This design was run with modified .lib files in place of the original ASAP7 PDK's. Gate delays, capacitances and power were changed (see the excerpt below), so these are not the results of the original ASAP7. The PDK's .lef, .gds and wire RC files are unchanged.

## src/rtl/fifo_wr_arbiter_if.sv

```systemverilog
// fifo_wr_arbiter_if: producer/FIFO-side bundle of the round-robin write arbiter.
//   req        producer request lines, one per producer
//   req_data   packed producer data, slice i = req_data[i*DATA_W +: DATA_W]
//   ack        one-hot write acknowledge back to the producers
//   fifo_full  FIFO full flag
//   fifo_wr_en FIFO write enable
//   fifo_data  FIFO data_in
//   owner      index of current grant holder (valid while busy)
//   busy       high while a producer holds the grant
// slave modport is the arbiter side; master modport is the producer/FIFO side.
interface fifo_wr_arbiter_if #(
  parameter int N_REQ  = 4,
  parameter int DATA_W = 8
);
  logic [N_REQ-1:0]        req;
  logic [N_REQ*DATA_W-1:0] req_data;
  logic [N_REQ-1:0]        ack;
  logic                    fifo_full;
  logic                    fifo_wr_en;
  logic [DATA_W-1:0]       fifo_data;
  logic [2:0]              owner;
  logic                    busy;

  modport slave (
    input  req, req_data, fifo_full,
    output ack, fifo_wr_en, fifo_data, owner, busy
  );

  modport master (
    output req, req_data, fifo_full,
    input  ack, fifo_wr_en, fifo_data, owner, busy
  );
endinterface

```

## src/rtl/fifo_wr_arbiter.sv

```systemverilog
// fifo_wr_arbiter: round-robin arbiter sharing one FIFO write port between
// N_REQ producers. A granted producer may write up to MAX_BURST words, then
// ownership rotates. One idle arbitration cycle separates grants.
// Ports:
//   clk   rising-edge clock
//   rstn  asynchronous active-low reset
//   arb   fifo_wr_arbiter_if.slave (req/req_data/ack, fifo_full/fifo_wr_en/
//         fifo_data, owner/busy status)
module fifo_wr_arbiter #(
  parameter int N_REQ     = 4,
  parameter int DATA_W    = 8,
  parameter int MAX_BURST = 4
) (
  input  logic              clk,
  input  logic              rstn,
  fifo_wr_arbiter_if.slave  arb
);

  typedef enum logic {IDLE, GRANT} state_t;

  state_t     state_q, state_d;
  logic [2:0] owner_q, owner_d;
  logic [2:0] last_q, last_d;
  logic [3:0] cnt_q, cnt_d;

  logic [7:0]        req_ext;
  logic [DATA_W-1:0] data_sel;
  logic [N_REQ-1:0]  ack_d;
  logic              write;
  logic              pick_found;
  logic [2:0]        pick_idx;
  logic [3:0]        sum;

  // Datapath, write qualification and round-robin search
  always_comb begin
    req_ext  = '0;
    req_ext[N_REQ-1:0] = arb.req;
    data_sel = '0;
    ack_d    = '0;
    for (int unsigned i = 0; i < N_REQ; i++) begin
      if (owner_q == 3'(i))
        data_sel = arb.req_data[i*DATA_W +: DATA_W];
    end
    write = (state_q == GRANT) && req_ext[owner_q] && !arb.fifo_full;
    for (int unsigned i = 0; i < N_REQ; i++) begin
      ack_d[i] = write && (owner_q == 3'(i));
    end

    // Search from last+1 with wrap; last < N_REQ and k <= N_REQ, so a single
    // conditional subtraction is enough for the modulo.
    pick_found = 1'b0;
    pick_idx   = '0;
    sum        = '0;
    for (int unsigned k = 1; k <= N_REQ; k++) begin
      sum = {1'b0, last_q} + 4'(k);
      if (sum >= 4'(N_REQ))
        sum = sum - 4'(N_REQ);
      if (!pick_found && req_ext[sum[2:0]]) begin
        pick_found = 1'b1;
        pick_idx   = sum[2:0];
      end
    end
  end

  // Next-state logic
  always_comb begin
    state_d = state_q;
    owner_d = owner_q;
    last_d  = last_q;
    cnt_d   = cnt_q;
    unique case (state_q)
      IDLE: begin
        if (pick_found) begin
          owner_d = pick_idx;
          cnt_d   = '0;
          state_d = GRANT;
        end
      end
      GRANT: begin
        if (!req_ext[owner_q]) begin
          state_d = IDLE;
          last_d  = owner_q;
          cnt_d   = '0;
        end else if (write) begin
          if (cnt_q == 4'(MAX_BURST - 1)) begin
            state_d = IDLE;
            last_d  = owner_q;
            cnt_d   = '0;
          end else begin
            cnt_d = cnt_q + 4'd1;
          end
        end
      end
      default: state_d = IDLE;
    endcase
  end

  always_ff @(posedge clk or negedge rstn) begin
    if (!rstn) begin
      state_q <= IDLE;
      owner_q <= '0;
      last_q  <= 3'(N_REQ - 1);
      cnt_q   <= '0;
    end else begin
      state_q <= state_d;
      owner_q <= owner_d;
      last_q  <= last_d;
      cnt_q   <= cnt_d;
    end
  end

  assign arb.ack        = ack_d;
  assign arb.fifo_wr_en = write;
  assign arb.fifo_data  = data_sel;
  assign arb.owner      = owner_q;
  assign arb.busy       = (state_q == GRANT);

endmodule
```

## src/flat_wrapper.sv

```systemverilog
// flat-port wrapper written by rule: the top's interface ports become plain ports
module fifo_wr_arbiter_flat 
#(
  parameter int N_REQ     = 4,
  parameter int DATA_W    = 8,
  parameter int MAX_BURST = 4
)
  (clk, rstn, arb_req, arb_req_data, arb_fifo_full, arb_ack, arb_fifo_wr_en, arb_fifo_data, arb_owner, arb_busy);
  fifo_wr_arbiter_if #(.N_REQ(N_REQ), .DATA_W(DATA_W)) arb_i ();
  input  logic clk;
  input  logic rstn;
  input wire logic [$bits(arb_i.req)-1:0] arb_req;
  input wire logic [$bits(arb_i.req_data)-1:0] arb_req_data;
  input wire logic [$bits(arb_i.fifo_full)-1:0] arb_fifo_full;
  output wire logic [$bits(arb_i.ack)-1:0] arb_ack;
  output wire logic [$bits(arb_i.fifo_wr_en)-1:0] arb_fifo_wr_en;
  output wire logic [$bits(arb_i.fifo_data)-1:0] arb_fifo_data;
  output wire logic [$bits(arb_i.owner)-1:0] arb_owner;
  output wire logic [$bits(arb_i.busy)-1:0] arb_busy;
  assign arb_i.req = arb_req;
  assign arb_i.req_data = arb_req_data;
  assign arb_i.fifo_full = arb_fifo_full;
  assign arb_ack = arb_i.ack;
  assign arb_fifo_wr_en = arb_i.fifo_wr_en;
  assign arb_fifo_data = arb_i.fifo_data;
  assign arb_owner = arb_i.owner;
  assign arb_busy = arb_i.busy;
  fifo_wr_arbiter #(.N_REQ(N_REQ), .DATA_W(DATA_W), .MAX_BURST(MAX_BURST)) u_core (.clk(clk), .rstn(rstn), .arb(arb_i));
endmodule
```

## config.mk

```make
export PLATFORM = asap7
export DESIGN_NAME = fifo_wr_arbiter_flat
export DESIGN_NICKNAME = d
export VERILOG_FILES = /design/src/rtl/fifo_wr_arbiter_if.sv /design/src/rtl/fifo_wr_arbiter.sv /design/src/flat_wrapper.sv
export SDC_FILE = /design/constraint.sdc
export NUM_CORES = 1
export LEC_CHECK = 0
export BC_NLDM_LIB_FILES = /design/modified/asap7sc7p5t_AO_RVT_FF_nldm_211120.lib /design/modified/asap7sc7p5t_INVBUF_RVT_FF_nldm_220122.lib /design/modified/asap7sc7p5t_OA_RVT_FF_nldm_211120.lib /design/modified/asap7sc7p5t_SIMPLE_RVT_FF_nldm_211120.lib /design/modified/asap7sc7p5t_SEQ_RVT_FF_nldm_220123.lib
export BUFFER_PORTS_ARGS = -buffer_cell BUFx4_ASAP7_75t_R
export CAP_MARGIN = 20
export CORE_MARGIN = 1
export CORE_UTILIZATION = 47
export CORNER = BC
export CTS_CLUSTER_SIZE = 28
export DETAILED_ROUTE_END_ITERATION = 7
export PLACE_DENSITY_LB_ADDON = 0.2
export SLEW_MARGIN = 20
export SYNTH_ARGS = -nofsm -noshare
export SYNTH_HDL_FRONTEND = slang
export SYNTH_SLANG_ARGS = --single-unit
```

## constraint.sdc

```tcl
# times in ps, capacitances in fF
create_clock -name clk -period 460 [get_ports clk]
set_input_delay 46 -clock clk [delete_from_list [all_inputs] [get_ports clk]]
set_output_delay 46 -clock clk [all_outputs]
set_load 0.5 [all_outputs]
```

## asap7_excerpts/config.mk

```make
# From asap7/config.mk (excerpt)
# The design's config.mk overrides what is set with ?=.
export DONT_USE_CELLS          = *x1p*_ASAP7* *xp*_ASAP7*
export DONT_USE_CELLS          += SDF* ICG*
export IO_PLACER_H             ?= M4
export IO_PLACER_V             ?= M5
export MIN_ROUTING_LAYER       ?= M2
export MIN_CLK_ROUTING_LAYER   ?= M4
export MAX_ROUTING_LAYER       ?= M7
```

## asap7_excerpts/tech.lef

```lef
# From asap7/lef/asap7_tech_1x_201209.lef (excerpt)
LAYER M1
  TYPE ROUTING ;
  DIRECTION VERTICAL ;
  PITCH 0.036 ;
  WIDTH 0.018 ;
END M1
LAYER M2
  TYPE ROUTING ;
  DIRECTION HORIZONTAL ;
  WIDTH 0.018 ;
  PITCH 0.045 0.036 ;
END M2
LAYER M3
  TYPE ROUTING ;
  DIRECTION VERTICAL ;
  PITCH 0.036 ;
  WIDTH 0.018 ;
END M3
LAYER M4
  TYPE ROUTING ;
  DIRECTION HORIZONTAL ;
  PITCH 0.048 ;
  WIDTH 0.024 ;
END M4
LAYER M5
  TYPE ROUTING ;
  DIRECTION VERTICAL ;
  PITCH 0.048 ;
  WIDTH 0.024 ;
END M5
LAYER M6
  TYPE ROUTING ;
  DIRECTION HORIZONTAL ;
  PITCH 0.064 ;
  WIDTH 0.032 ;
END M6
LAYER M7
  TYPE ROUTING ;
  DIRECTION VERTICAL ;
  PITCH 0.064 ;
  WIDTH 0.032 ;
  TYPE ROUTING ;
  DIRECTION VERTICAL ;
END M7
# From asap7/lef/asap7sc7p5t_28_R_1x_220121a.lef (excerpt)
SITE asap7sc7p5t
  CLASS CORE ;
  SIZE 0.054 BY 0.270 ;
END asap7sc7p5t
```

## asap7_excerpts/setRC.tcl

```tcl
# From asap7/setRC.tcl (excerpt)
# Resistance in kohm and capacitance in fF, per um of wire. Final timing uses extracted values instead.
set_layer_rc -layer M2 -resistance 4.62311E-02 -capacitance 1.84542E-01
set_layer_rc -layer M3 -resistance 3.63251E-02 -capacitance 1.53955E-01
set_layer_rc -layer M4 -resistance 2.03083E-02 -capacitance 1.89434E-01
set_layer_rc -layer M5 -resistance 1.93005E-02 -capacitance 1.71593E-01
set_layer_rc -layer M6 -resistance 1.18619E-02 -capacitance 1.76146E-01
set_layer_rc -layer M7 -resistance 1.25311E-02 -capacitance 1.47030E-01
set_wire_rc -signal -resistance 3.23151E-02 -capacitance 1.73323E-01
set_wire_rc -clock -resistance 5.13971E-02 -capacitance 1.44549E-01
```

## asap7_excerpts/modified/cells.lib

```liberty
/* Modified .lib (not the original ASAP7 values) */
/* Excerpt of the modified library that the flow read. It holds, for a selection of cell families,
   the type with the most instances after synthesis of run 1. It also covers part of the worst setup
   path after synthesis of run 1. Delay tables are given for some arcs of that path, cut to the rows
   and columns near its slews and loads. Of an arc's conditions, only those that set its delay on
   the path are kept. Further tables are examples, with their first few index points only. Units and
   nominal conditions, the same in each file, are given once. Everything else is left out. */
/* /design/modified/asap7sc7p5t_AO_RVT_FF_nldm_211120.lib (modified) */
library (asap7sc7p5t_AO_RVT_FF_nldm_211120) {
  delay_model : table_lookup;
  capacitive_load_unit (1,ff);
  leakage_power_unit : "1pW";
  time_unit : "1ps";
  voltage_unit : "1V";
  nom_voltage : 0.77;
  lu_table_template (delay_template_7x7_x1) {
    variable_1 : input_net_transition;
    variable_2 : total_output_net_capacitance;
  }
  power_lut_template (power_template_7x7_x1) {
    variable_1 : input_transition_time;
    variable_2 : total_output_net_capacitance;
  }
  cell (AO21x1_ASAP7_75t_R) {
    area : 0.08748;
    leakage_power () {
      value : 59.871;
    }
    pin (Y) {
      direction : output;
      function : "(A1 * A2) + (B)";
      max_capacitance : 46.08;
      timing () {
        related_pin : "A1";
        timing_sense : positive_unate;
        timing_type : combinational;
        cell_rise (delay_template_7x7_x1) {
          index_1 ("5, 10");
          index_2 ("0.72, 1.44, 2.88");
          values ( \
            "20.5502, 24.3413, 31.1316", \
            "22.0134, 25.8107, 32.5921" \
          );
        }
      }
      internal_power () {
        related_pin : "B";
        when : "(!A1 * !A2)";
        rise_power (power_template_7x7_x1) {
          index_1 ("5, 10");
          index_2 ("0.72, 1.44, 2.88");
          values ( \
            "0.107124, 0.112164, 0.116534", \
            "0.101981, 0.106127, 0.110651" \
          );
        }
      }
    }
    pin (A1) {
      direction : input;
      capacitance : 0.911412;
    }
    pin (A2) {
      direction : input;
      capacitance : 0.932234;
    }
    pin (B) {
      direction : input;
      capacitance : 0.932661;
    }
  }
}
/* /design/modified/asap7sc7p5t_INVBUF_RVT_FF_nldm_220122.lib (modified) */
library (asap7sc7p5t_INVBUF_RVT_FF_nldm_211120) {
  lu_table_template (delay_template_7x7_x1) {
    variable_1 : input_net_transition;
    variable_2 : total_output_net_capacitance;
  }
  cell (BUFx2_ASAP7_75t_R) {
    area : 0.0729;
    leakage_power () {
      value : 45.2289;
    }
    pin (Y) {
      direction : output;
      function : "A";
      max_capacitance : 92.16;
    }
    pin (A) {
      direction : input;
      capacitance : 0.709762;
    }
  }
  cell (BUFx6f_ASAP7_75t_R) {
    area : 0.1458;
    pin (Y) {
      direction : output;
      function : "A";
      max_capacitance : 184.32;
      timing () {
        related_pin : "A";
        timing_sense : positive_unate;
        timing_type : combinational;
        cell_fall (delay_template_7x7_x1) {
          index_1 ("10, 20");
          index_2 ("5.76, 11.52");
          values ( \
            "23.8247, 28.2146", \
            "28.7547, 33.0641" \
          );
        }
      }
    }
    pin (A) {
      direction : input;
      capacitance : 1.63979;
    }
  }
  cell (INVx1_ASAP7_75t_R) {
    area : 0.04374;
    leakage_power () {
      value : 15.0035;
    }
    pin (Y) {
      direction : output;
      function : "!A";
      max_capacitance : 46.08;
    }
    pin (A) {
      direction : input;
      capacitance : 0.786273;
    }
  }
  cell (INVx2_ASAP7_75t_R) {
    area : 0.05832;
    pin (Y) {
      direction : output;
      function : "!A";
      max_capacitance : 92.16;
      timing () {
        related_pin : "A";
        timing_sense : negative_unate;
        timing_type : combinational;
        cell_fall (delay_template_7x7_x1) {
          index_1 ("40, 80, 160");
          index_2 ("1.44, 2.88");
          values ( \
            "12.2594, 17.5526", \
            "15.1471, 22.1694", \
            "18.1962, 27.4975" \
          );
        }
      }
    }
    pin (A) {
      direction : input;
      capacitance : 1.51852;
    }
  }
}
/* /design/modified/asap7sc7p5t_OA_RVT_FF_nldm_211120.lib (modified) */
library (asap7sc7p5t_OA_RVT_FF_nldm_211120) {
  lu_table_template (delay_template_7x7_x1) {
    variable_1 : input_net_transition;
    variable_2 : total_output_net_capacitance;
  }
  cell (OA211x2_ASAP7_75t_R) {
    area : 0.11664;
    pin (Y) {
      direction : output;
      function : "(A1 * B * C) + (A2 * B * C)";
      max_capacitance : 92.16;
      timing () {
        related_pin : "C";
        timing_sense : positive_unate;
        timing_type : combinational;
        when : "(A1 * A2 * B)";
        cell_fall (delay_template_7x7_x1) {
          index_1 ("10, 20");
          index_2 ("1.44, 2.88");
          values ( \
            "49.3134, 54.3319", \
            "54.9562, 59.9831" \
          );
        }
      }
    }
    pin (A1) {
      direction : input;
      capacitance : 0.660223;
    }
    pin (A2) {
      direction : input;
      capacitance : 0.695911;
    }
    pin (B) {
      direction : input;
      capacitance : 0.533161;
    }
    pin (C) {
      direction : input;
      capacitance : 0.545658;
    }
  }
  cell (OA21x2_ASAP7_75t_R) {
    area : 0.10206;
    leakage_power () {
      value : 62.7483;
    }
    pin (Y) {
      direction : output;
      function : "(A1 * B) + (A2 * B)";
      max_capacitance : 92.16;
    }
    pin (A1) {
      direction : input;
      capacitance : 0.754396;
    }
    pin (A2) {
      direction : input;
      capacitance : 0.791158;
    }
    pin (B) {
      direction : input;
      capacitance : 0.776312;
    }
  }
}
/* /design/modified/asap7sc7p5t_SIMPLE_RVT_FF_nldm_211120.lib (modified) */
library (asap7sc7p5t_SIMPLE_RVT_FF_nldm_250407) {
  lu_table_template (delay_template_7x7) {
    variable_1 : input_net_transition;
    variable_2 : total_output_net_capacitance;
  }
  power_lut_template (power_template_7x7) {
    variable_1 : input_transition_time;
    variable_2 : total_output_net_capacitance;
  }
  cell (AND2x2_ASAP7_75t_R) {
    area : 0.08748;
    cell_leakage_power : 62.1449;
    leakage_power () {
      value : 62.1449;
    }
    pin (Y) {
      direction : output;
      function : "(A * B)";
      max_capacitance : 92.16;
      internal_power () {
        related_pin : "B";
        rise_power (power_template_7x7) {
          index_1 ("5, 10, 20");
          index_2 ("1.44, 2.88, 5.76");
          values ( \
            "0.537051, 0.554985, 0.572247", \
            "0.52893, 0.544606, 0.563614", \
            "0.51871, 0.528406, 0.548767" \
          );
        }
      }
    }
    pin (A) {
      direction : input;
      capacitance : 0.593803;
    }
    pin (B) {
      direction : input;
      capacitance : 0.605862;
    }
  }
  cell (AND3x2_ASAP7_75t_R) {
    area : 0.10206;
    pin (Y) {
      direction : output;
      function : "(A * B * C)";
      max_capacitance : 92.16;
      timing () {
        related_pin : "C";
        timing_sense : positive_unate;
        timing_type : combinational;
        cell_rise (delay_template_7x7) {
          index_1 ("10, 20, 40");
          index_2 ("1.44, 2.88, 5.76");
          values ( \
            "30.1791, 34.2775, 41.0838", \
            "31.9677, 36.0682, 42.863", \
            "34.785, 38.9647, 45.8787" \
          );
        }
      }
    }
    pin (A) {
      direction : input;
      capacitance : 0.686832;
    }
    pin (B) {
      direction : input;
      capacitance : 0.642952;
    }
    pin (C) {
      direction : input;
      capacitance : 0.677794;
    }
  }
  cell (NAND2x1_ASAP7_75t_R) {
    area : 0.08748;
    cell_leakage_power : 71.5623;
    leakage_power () {
      value : 71.5623;
    }
    pin (Y) {
      direction : output;
      function : "(!A) + (!B)";
      max_capacitance : 46.08;
      timing () {
        related_pin : "A";
        timing_sense : negative_unate;
        timing_type : combinational;
        cell_rise (delay_template_7x7) {
          index_1 ("5, 10, 20");
          index_2 ("0.72, 1.44, 2.88");
          values ( \
            "12.3304, 15.5139, 21.7024", \
            "14.9364, 18.139, 24.3696", \
            "19.5479, 23.3585, 29.8348" \
          );
        }
      }
    }
    pin (A) {
      direction : input;
      capacitance : 1.0574;
    }
    pin (B) {
      direction : input;
      capacitance : 1.05894;
    }
  }
  cell (NOR2x1_ASAP7_75t_R) {
    area : 0.08748;
    cell_leakage_power : 28.4412;
    leakage_power () {
      value : 28.4412;
    }
    pin (Y) {
      direction : output;
      function : "(!A * !B)";
      max_capacitance : 46.08;
      timing () {
        related_pin : "A";
        timing_sense : negative_unate;
        timing_type : combinational;
        cell_rise (delay_template_7x7) {
          index_1 ("5, 10");
          index_2 ("0.72, 1.44");
          values ( \
            "11.4636, 14.6553", \
            "13.5227, 16.8162" \
          );
        }
      }
    }
    pin (A) {
      direction : input;
      capacitance : 1.41627;
    }
    pin (B) {
      direction : input;
      capacitance : 1.43545;
    }
  }
  cell (OR2x2_ASAP7_75t_R) {
    area : 0.08748;
    cell_leakage_power : 50.1955;
    leakage_power () {
      value : 50.1955;
    }
    pin (Y) {
      direction : output;
      function : "(A) + (B)";
      max_capacitance : 92.16;
    }
    pin (A) {
      direction : input;
      capacitance : 0.562637;
    }
    pin (B) {
      direction : input;
      capacitance : 0.560601;
    }
  }
  cell (OR2x6_ASAP7_75t_R) {
    area : 0.17496;
    pin (Y) {
      direction : output;
      function : "(A) + (B)";
      max_capacitance : 184.32;
      timing () {
        related_pin : "B";
        timing_sense : positive_unate;
        timing_type : combinational;
        cell_fall (delay_template_7x7) {
          index_1 ("10, 20");
          index_2 ("5.76, 11.52, 23.04");
          values ( \
            "28.2993, 32.6012, 39.8033", \
            "31.3383, 35.6311, 42.8371" \
          );
        }
      }
    }
    pin (A) {
      direction : input;
      capacitance : 1.0907;
    }
    pin (B) {
      direction : input;
      capacitance : 1.08605;
    }
  }
  cell (OR3x1_ASAP7_75t_R) {
    area : 0.08748;
    pin (Y) {
      direction : output;
      function : "(A) + (B) + (C)";
      max_capacitance : 46.08;
      timing () {
        related_pin : "B";
        timing_sense : positive_unate;
        timing_type : combinational;
        cell_fall (delay_template_7x7) {
          index_1 ("20, 40");
          index_2 ("1.44, 2.88");
          values ( \
            "32.79, 38.3734", \
            "37.5018, 43.2681" \
          );
        }
      }
    }
    pin (A) {
      direction : input;
      capacitance : 0.640621;
    }
    pin (B) {
      direction : input;
      capacitance : 0.600923;
    }
    pin (C) {
      direction : input;
      capacitance : 0.633343;
    }
  }
  cell (TIEHIx1_ASAP7_75t_R) {
    area : 0.04374;
    cell_leakage_power : 0.769713;
    leakage_power () {
      value : 0.769713;
    }
    pin (H) {
      direction : output;
      function : "1";
    }
  }
  cell (XNOR2x2_ASAP7_75t_R) {
    area : 0.16038;
    cell_leakage_power : 103.425;
    leakage_power () {
      value : 103.425;
    }
    pin (Y) {
      direction : output;
      function : "(A * B) + (!A * !B)";
      max_capacitance : 92.16;
      timing () {
        related_pin : "A";
        timing_sense : non_unate;
        timing_type : combinational;
        cell_rise (delay_template_7x7) {
          index_1 ("5, 10, 20");
          index_2 ("1.44, 2.88");
          values ( \
            "36.2868, 40.2547", \
            "38.3087, 42.2861", \
            "41.8476, 45.8199" \
          );
        }
      }
    }
    pin (A) {
      direction : input;
      capacitance : 1.4502;
    }
    pin (B) {
      direction : input;
      capacitance : 1.35922;
    }
  }
}
/* /design/modified/asap7sc7p5t_SEQ_RVT_FF_nldm_220123.lib (modified) */
library (asap7sc7p5t_SEQ_RVT_FF_nldm_220123) {
  lu_table_template (delay_template_7x7) {
    variable_1 : input_net_transition;
    variable_2 : total_output_net_capacitance;
  }
  power_lut_template (passive_power_template_7x1) {
    variable_1 : input_transition_time;
  }
  cell (DFFASRHQNx1_ASAP7_75t_R) {
    area : 0.37908;
    leakage_power () {
      value : 106.776;
    }
    pin (QN) {
      direction : output;
      function : "IQN";
      max_capacitance : 46.08;
      timing () {
        related_pin : "CLK";
        timing_sense : non_unate;
        timing_type : rising_edge;
        cell_rise (delay_template_7x7) {
          index_1 ("5, 10, 20");
          index_2 ("1.44, 2.88, 5.76");
          values ( \
            "52.2138, 59.734, 72.2186", \
            "54.1813, 61.7051, 74.1871", \
            "57.6749, 65.198, 77.6839" \
          );
        }
      }
    }
    pin (CLK) {
      direction : input;
      capacitance : 0.674224;
      internal_power () {
        when : "(!D * !RESETN * !SETN * !QN)";
        rise_power (passive_power_template_7x1) {
          index_1 ("5, 10");
          values ( \
            "0.217425, 0.214279" \
          );
        }
      }
    }
    pin (D) {
      direction : input;
      capacitance : 0.835395;
    }
    pin (RESETN) {
      direction : input;
      capacitance : 1.0759;
    }
    pin (SETN) {
      direction : input;
      capacitance : 1.56038;
    }
    ff (IQN,IQNN) {
      clear : "!SETN";
      clocked_on : "CLK";
      next_state : "!D";
      preset : "!RESETN";
    }
  }
}
```

# results with the modified .lib
## The excerpt's cells in the synthesized netlist of run 1

Cells by type:

| cell | number | total area (um2) |
|---|---|---|
| AO21x1 | 19 | 1.662 |
| AND2x2 | 18 | 1.575 |
| OA21x2 | 13 | 1.327 |
| INVx1 | 11 | 0.481 |
| OR2x2 | 10 | 0.875 |
| DFFASRHQNx1 | 9 | 3.412 |
| BUFx2 | 8 | 0.583 |
| NAND2x1 | 7 | 0.612 |
| AND3x2 | 4 | 0.408 |
| OR3x1 | 4 | 0.350 |
| OA211x2 | 2 | 0.233 |
| NOR2x1 | 2 | 0.175 |
| OR2x6 | 1 | 0.175 |
| XNOR2x2 | 1 | 0.160 |
| BUFx6f | 1 | 0.146 |
| INVx2 | 1 | 0.058 |
| TIEHIx1 | 1 | 0.044 |
| other types (12) | 17 | 2.056 |
| total | 129 | 14.332 |

## Cell delays on the worst setup path before layout of run 1

No wires, ideal clock.

- Path type: register to output
- Clock arrival at the launching flip-flop: 0.0 ps

Arc by arc:

| cell | timing arc | transitions | input slew (ps) | load capacitance (fF) | cell delay (ps) |
|---|---|---|---|---|---|
| DFFASRHQNx1 | CLK->QN | rise->rise | 0.0 | 3.87 | 62.1 |
| INVx2 | A->Y | rise->fall | 42.7 | 2.00 | 14.6 |
| OA211x2 | C->Y | fall->fall | 18.5 | 1.79 | 55.4 |
| OR3x1 | B->Y | fall->fall | 20.9 | 1.64 | 33.8 |
| BUFx6f | A->Y | fall->fall | 17.9 | 6.25 | 28.1 |
| OR2x6 | B->Y | fall->fall | 14.3 | 5.99 | 29.8 |
| INVx4 | A->Y | fall->rise | 14.3 | 3.21 | 10.5 |
| AND3x2 | C->Y | rise->rise | 12.2 | 0.50 | 27.9 |

- Arrival time: 262.0 ps
- Data required time: 414.0 ps
- Slack: 152.0 ps

# results with the modified .lib
==> impl_results.md, run 1 <==
- Top cells by area, synth: DFFASRHQNx1 (24%), AO21x1 (12%), AND2x2 (11%), OA21x2 (9.3%), OR2x2 (6.1%)
- Count leader, synth: AO21x1
- Max Slew Vio Count: 0
- Startpoint types: flip-flop
- Clock sinks: 9
- DRC: 0
- Wire length on M4: 28 um
- WP data arrival: slightly below 400 ps
- Gates resized, CTS repair: 0
- Max Fclk: 2300 MHz
- DIE HEIGHT: approximately 7.5 um
- Ys async rst share: 100%
- Dpl cell area: between 20 and 25 um2
- Post-synthesis cell count: around 130
- Finished Cell Area: 21.3 um2
- Cell Pwr Density: 14,400 nW/um2
- Synth top area share: 23.8%
- Area Overhead vs Synth: 48.3%
- Post-synth top flop: DFFASRHQNx1
- Clock Skew: around 3.9 ps
- Status: completed
- Overall routing resource usage: 7.54%
- Seq cells post-synth: 9
- Max FO, Critical Path: 12
- Yosys cell types: 29
- RSZ-0062 raised after global routing: no
- Antenna-violating nets left: 0
- DR vias/cell: 5.82
- Critical Path RT: 414 ps
- Vias in the first global route: 1,375
- Setup ws final: approximately 25 ps
- Router iterations before antenna repair: 2
- FILL cells: 197
- Top layer reached by signal wires: M5
- Synth Cell Area: 14.3 um2
- Row cnt: 20
- Die area: ~57 um2
- Worst relative slew slack: 43.4%
- # nets final: 230
- Cell count after placement: 224
- Final setup vio count: 0
- Worst setup path class: flip-flop to output port
- Layout cell share with drive strength beyond 1: ~60%
- Final worst path period share: 94.5%
- Largest net degree at the start of global routing: 21
- Initial Util: 48.7%
- CTS root buffer: BUFx2
- Pre-CTS WS: roughly 61 ps
- Port Buf Inserts: between 50 and 60
- Latest clock arrival within the worst-skew pair: 51 ps
- Ant diodes: 0
- Gpl congestion: ~0.49
- Clock Tree Buf Depth: 2
- Avg WL per Cell: 1.46 um
- Peak VDD IR: 7.16 mV
- Min cycle time layout: 435 ps
- Starting DRC count in detailed routing: 23
- Maxcap violations: 0
- Clk slew on worst S/H paths: 27 ps
- FF-to-FF setup slack: 128 ps
- Worst r2r path cells: 5
- Top Ports: 56
- DP Wirelength: 290 um
- CTS tree: built
- M3 wire len: roughly 170 um
- CTS H-tree depth: 1
- First-pass GRT wire length: 564 um
- Final hold violation count: 0
- Final WL: 336 um
- Syn_area_per_cell: 0.111 um2
- Core area: 29.5 um2
- Routed via count: 1,339
- R2R Path Start: u_core.arb.owner[0]
- M2 Wirelength: about 100 um
- Crit. End Element: output port
- Leakage: 7.60 nW
- Seq/Total Area, Yosys: 23.8%
- DIE WIDTH: 7.52 um
- FF-to-FF End: u_core.cnt_q[2]
- Hold WC Path Type: primary input to async pin
- Post-synth top area cell: DFFASRHQNx1
- Post-synth top cells: AO21x1 (19), AND2x2 (18), OA21x2 (13), INVx1 (11), OR2x2 (10)
- Warnings, synthesis: 1
- Setup TNS Final: 0 ps
- Grt total ovfl: 0
- Fin cells: 230
- CTS Buf Count: 3
- Worst-margin pin slew: 181 ps
-- through the flow --
step	total power, mW	utilization, %	hold WS (ps)
final	0.305	72.2	18.3
after global routing	0.318	72.2	18.4
after CTS	0.305	71.9	18.0
after detailed placement	0.281	70.6	57.6
after global placement	0.277	70.6	57.6
after floorplan	0.216	-	12.7
-- how the worst max path moves through the flow --
stage / start / endpoint / slack [ps] / depth (start not counted)
after floorplan: u_core.arb.owner[0] / arb_ack[0] / 152 / 7
after global placement: u_core.arb.owner[0] / arb_ack[2] / 66 / 7
after detailed placement: u_core.arb.owner[0] / arb_ack[2] / 61 / 7
after CTS: u_core.arb.owner[0] / arb_ack[2] / 2 / 7
after global routing: u_core.arb.owner[0] / arb_ack[2] / 13 / 7
final: u_core.arb.owner[0] / arb_ack[2] / 25 / 7
-- cells in the final DEF, fill, tap and decap left out --
cell type,count
BUFx4,54
AO21x1,19
AND2x2,18
OA21x2,13
INVx1,11
OR2x2,10
DFFASRHQNx1,9
TIEHIx1,9
NAND2x1,7
BUFx2,5
OR3x1,4
AND3x2,4
OAI22x1,3
BUFx3,3
OA211x2,2
NOR2x1,2
AND4x1,2
OAI21x1,2
OR4x1,2
INVx2,1
OR2x6,1
INVx4,1
OA31x2,1
AND3x1,1
AO22x1,1
AO32x1,1
AOI211x1,1
AOI21x1,1
XNOR2x2,1
TIELOx1,1
-- layer usage --
metal	global-route usage, %	up-vias
M6	0	0
M1	-	545
M2	13.4	667
M7	0	-
M4	2.16	39
M3	16.4	88
M5	4.85	0
-- cells by family (layout without fill, tap and decap cells) --
kind of cell / count (synthesis) / count (layout) / share of synthesized area, %
compound gates: 44 / 44 / 32.5
xor+xnor: 1 / 1 / 1.12
buf+inv: 22 / 75 / 9.46
flops: 9 / 9 / 23.8
other cells: 2 / 10 / 0.610
simple gates: 51 / 51 / 32.6
-- critical path: stages, from the launching register on --
cell	delay (ps)
DFFASRHQNx1	70
INVx2	34
OA211x2	71
OR3x1	51
OR2x6	39
INVx4	11
AND3x2	29
BUFx4	31
-- timing repair --
action,in CTS,in global routing
setup buffers,0,1
hold buffers,1,0
setup endpoints to repair,0,4
endpoints found under the hold margin,7,0
-- flip-flops by register name (all words and copies together), names as in the netlist --
register and flops:
u_core.arb.owner 2, u_core.arb.busy 1, u_core.cnt_q 4, u_core.last_q 2
-- power by group --
part / leakage, nW / internal [mW] / switching (mW) / total, mW
combinational: 6.95 / 0.126 / 0.109 / 0.236
clock: 0.0905 / 0.0112 / 0.0133 / 0.0245
sequential: 0.564 / 0.0268 / 0.0183 / 0.0451
total: 7.60 / 0.164 / 0.141 / 0.305
-- area by class of cell --
type / count / area (um2) / area share [%]
multi-input combinational: 96 / 9.48 / 44.6
timing repair buffer: 58 / 5.85 / 27.5
sequential: 9 / 3.41 / 16.0
tap: 40 / 1.17 / 5.49
inverter: 13 / 0.627 / 2.95
tie: 10 / 0.437 / 2.06
clock buffer: 4 / 0.292 / 1.37
Note: power is estimated with default switching activity, not from simulation.
==> run 2: changes to the inputs <==
CORE_ASPECT_RATIO = 0.7   (was unset)
# results with the modified .lib
==> impl_results.md, run 2 (same netlist as run 1, synthesis figures left out) <==
- Clock Tree Buf Depth: 2
- Kind of cell adding the most delay to the critical path: simple AND/OR/NAND/NOR gates
- Ant diodes: 0
- Critical Path RT: approximately 410 ps
- Overall routing resource usage: under 10%
- Latest clock arrival within the worst-skew pair: a little over 50 ps
- Die area: 56.9 um2
- DIE HEIGHT: 6.62 um
- Cell Pwr Density: 14,600 nW/um2
- Clock sinks: 9
- Cell count after placement: 216
- R2R Path Start: u_core.arb.owner[0]
- CTS Buf Count: 3
- Final hold slack: 16.6 ps
- First-pass GRT wire length: a little under 600 um
- Maxcap violations: 0
- FF-to-FF setup slack: 136 ps
- CTS H-tree depth: 1
- Flip-flop count of the largest register after layout: 4
- Most frequent cells in the layout: BUFx4 (54), AO21x1 (19), AND2x2 (18), OA21x2 (13), INVx1 (11)
- Commonest non-fill, non-tap cell in the layout: BUFx4
- M2 Wirelength: 123 um
- Worst setup path class: flip-flop to output port
- CTS root buffer: BUFx2
- Crit path from: u_core.arb.owner[0]
- Row cnt: 16
- Startpoint types: flip-flop
- Worst relative slew slack: ~42%
- DP Wirelength: 285 um
- Min cycle time layout: ~430 ps
- Fin cells: 222
- Setup TNS Final: 0 ps
- Clock Skew: 2.82 ps
- Hold WC Path Type: primary input to async pin
- Max Slew Vio Count: 0
- Avg WL per Cell: 1.55 um
- Max Fclk: between 2000 and 2500 MHz
- Leakage: between 7 and 8 nW
- Clk slew on worst S/H paths: 27 ps
- Final WL: 343 um
- Status: completed
- Worst-margin pin slew: 185 ps
- Final setup vio count: 0
- Max FO, Critical Path: 12
- DRC: 0
- FILL cells: 161
- CTS tree: built
- Cell Chain, Critical Path: INVx2 -> OA211x2 -> OR3x1 -> OR2x6 -> INVx4 -> AND3x2 -> BUFx4
- Layout cell share with drive strength beyond 1: 60.0%
- Router iterations before antenna repair: 2
- Peak VDD IR: ~3.4 mV
- CP max-delay cell: OA211x2
- Area Overhead vs Synth: 46.7%
- Routed via count: roughly 1.4k
- CP peak stage delay: 72 ps
- DR vias/cell: 6.30
- Grt total ovfl: 0
- WP data arrival: about 390 ps
- Wire length on M4: 35 um
- Starting DRC count in detailed routing: 5
- Final hold violation count: 0
- Gpl congestion: 0.501
- RSZ-0062 raised after global routing: no
- Vias in the first global route: 1,376
- Core area: 28.2 um2
- Crit. End Element: output port
- Final worst path period share: a little over nine tenths
- Top Ports: 56
- DIE WIDTH: 8.60 um
- Port Buf Inserts: between 50 and 60
- Largest net degree at the start of global routing: 21
- Top reg by flops: u_core.cnt_q
- M3 wire len: 158 um
- Initial Util: 50.8%
- # nets final: between 200 and 250
- Crit path buf inv count: 3
- Antenna-violating nets left: 0
- Layout Utilization: 74.5%
==> run 2: power by group <==
part	switching, mW	internal, mW	leakage (nW)
clock network	0.0140	0.0112	0.0905
registers	0.0177	0.0268	0.564
logic	0.111	0.126	6.95
total	0.142	0.164	7.60
==> run 2: timing repair <==
action | 4_1_cts | 5_1_grt
hold buffers | 1 | 0
setup buffers | 1 | 0
resized for setup | 0 | 0
endpoints found under the setup margin | 4 | 0
hold endpoints to repair | 7 | 0
==> run 2: stage by stage <==
stage	power (mW)	setup slack (ps)	instance area [um2]
after floorplan	0.216	152	14.7
after global placement	0.277	53.2	20.6
after detailed placement	0.280	47.6	20.6
after CTS	0.308	30.7	21.0
after global routing	0.319	17.9	21.0
final	0.307	28.9	21.0
==> run 2: worst paths after layout <==
kind,endpoint,depth (start not counted)
worst max-delay path,arb_ack[2],7
worst min-delay path,u_core.cnt_q[3],2
worst max register to register,u_core.cnt_q[0],5
worst min register to register,u_core.cnt_q[1],1
max in group asynchronous,u_core.last_q[1],2
min in group clk,u_core.cnt_q[1],3
==> run 2: layout make-up <==
cell class              count  area, um2  area share, %
clock buffers               4      0.292           1.39
multi-input cells          96       9.48           45.1
inverters                  13      0.627           2.98
repair buffers             58       5.85           27.8
flip-flops and latches      9       3.41           16.2
tie cells                  10      0.437           2.08
well taps                  32      0.933           4.44
==> run 2: layer usage <==
metal | vias up | global-route usage [%] | part of all wire (%)
M1 | 545 | - | -
M2 | 711 | 16.4 | 36
M3 | 104 | 15.5 | 46
M4 | 38 | 3.32 | 10
M5 | 0 | 3.61 | 7.6
M6 | 0 | 0 | 0
M7 | - | 0 | 0
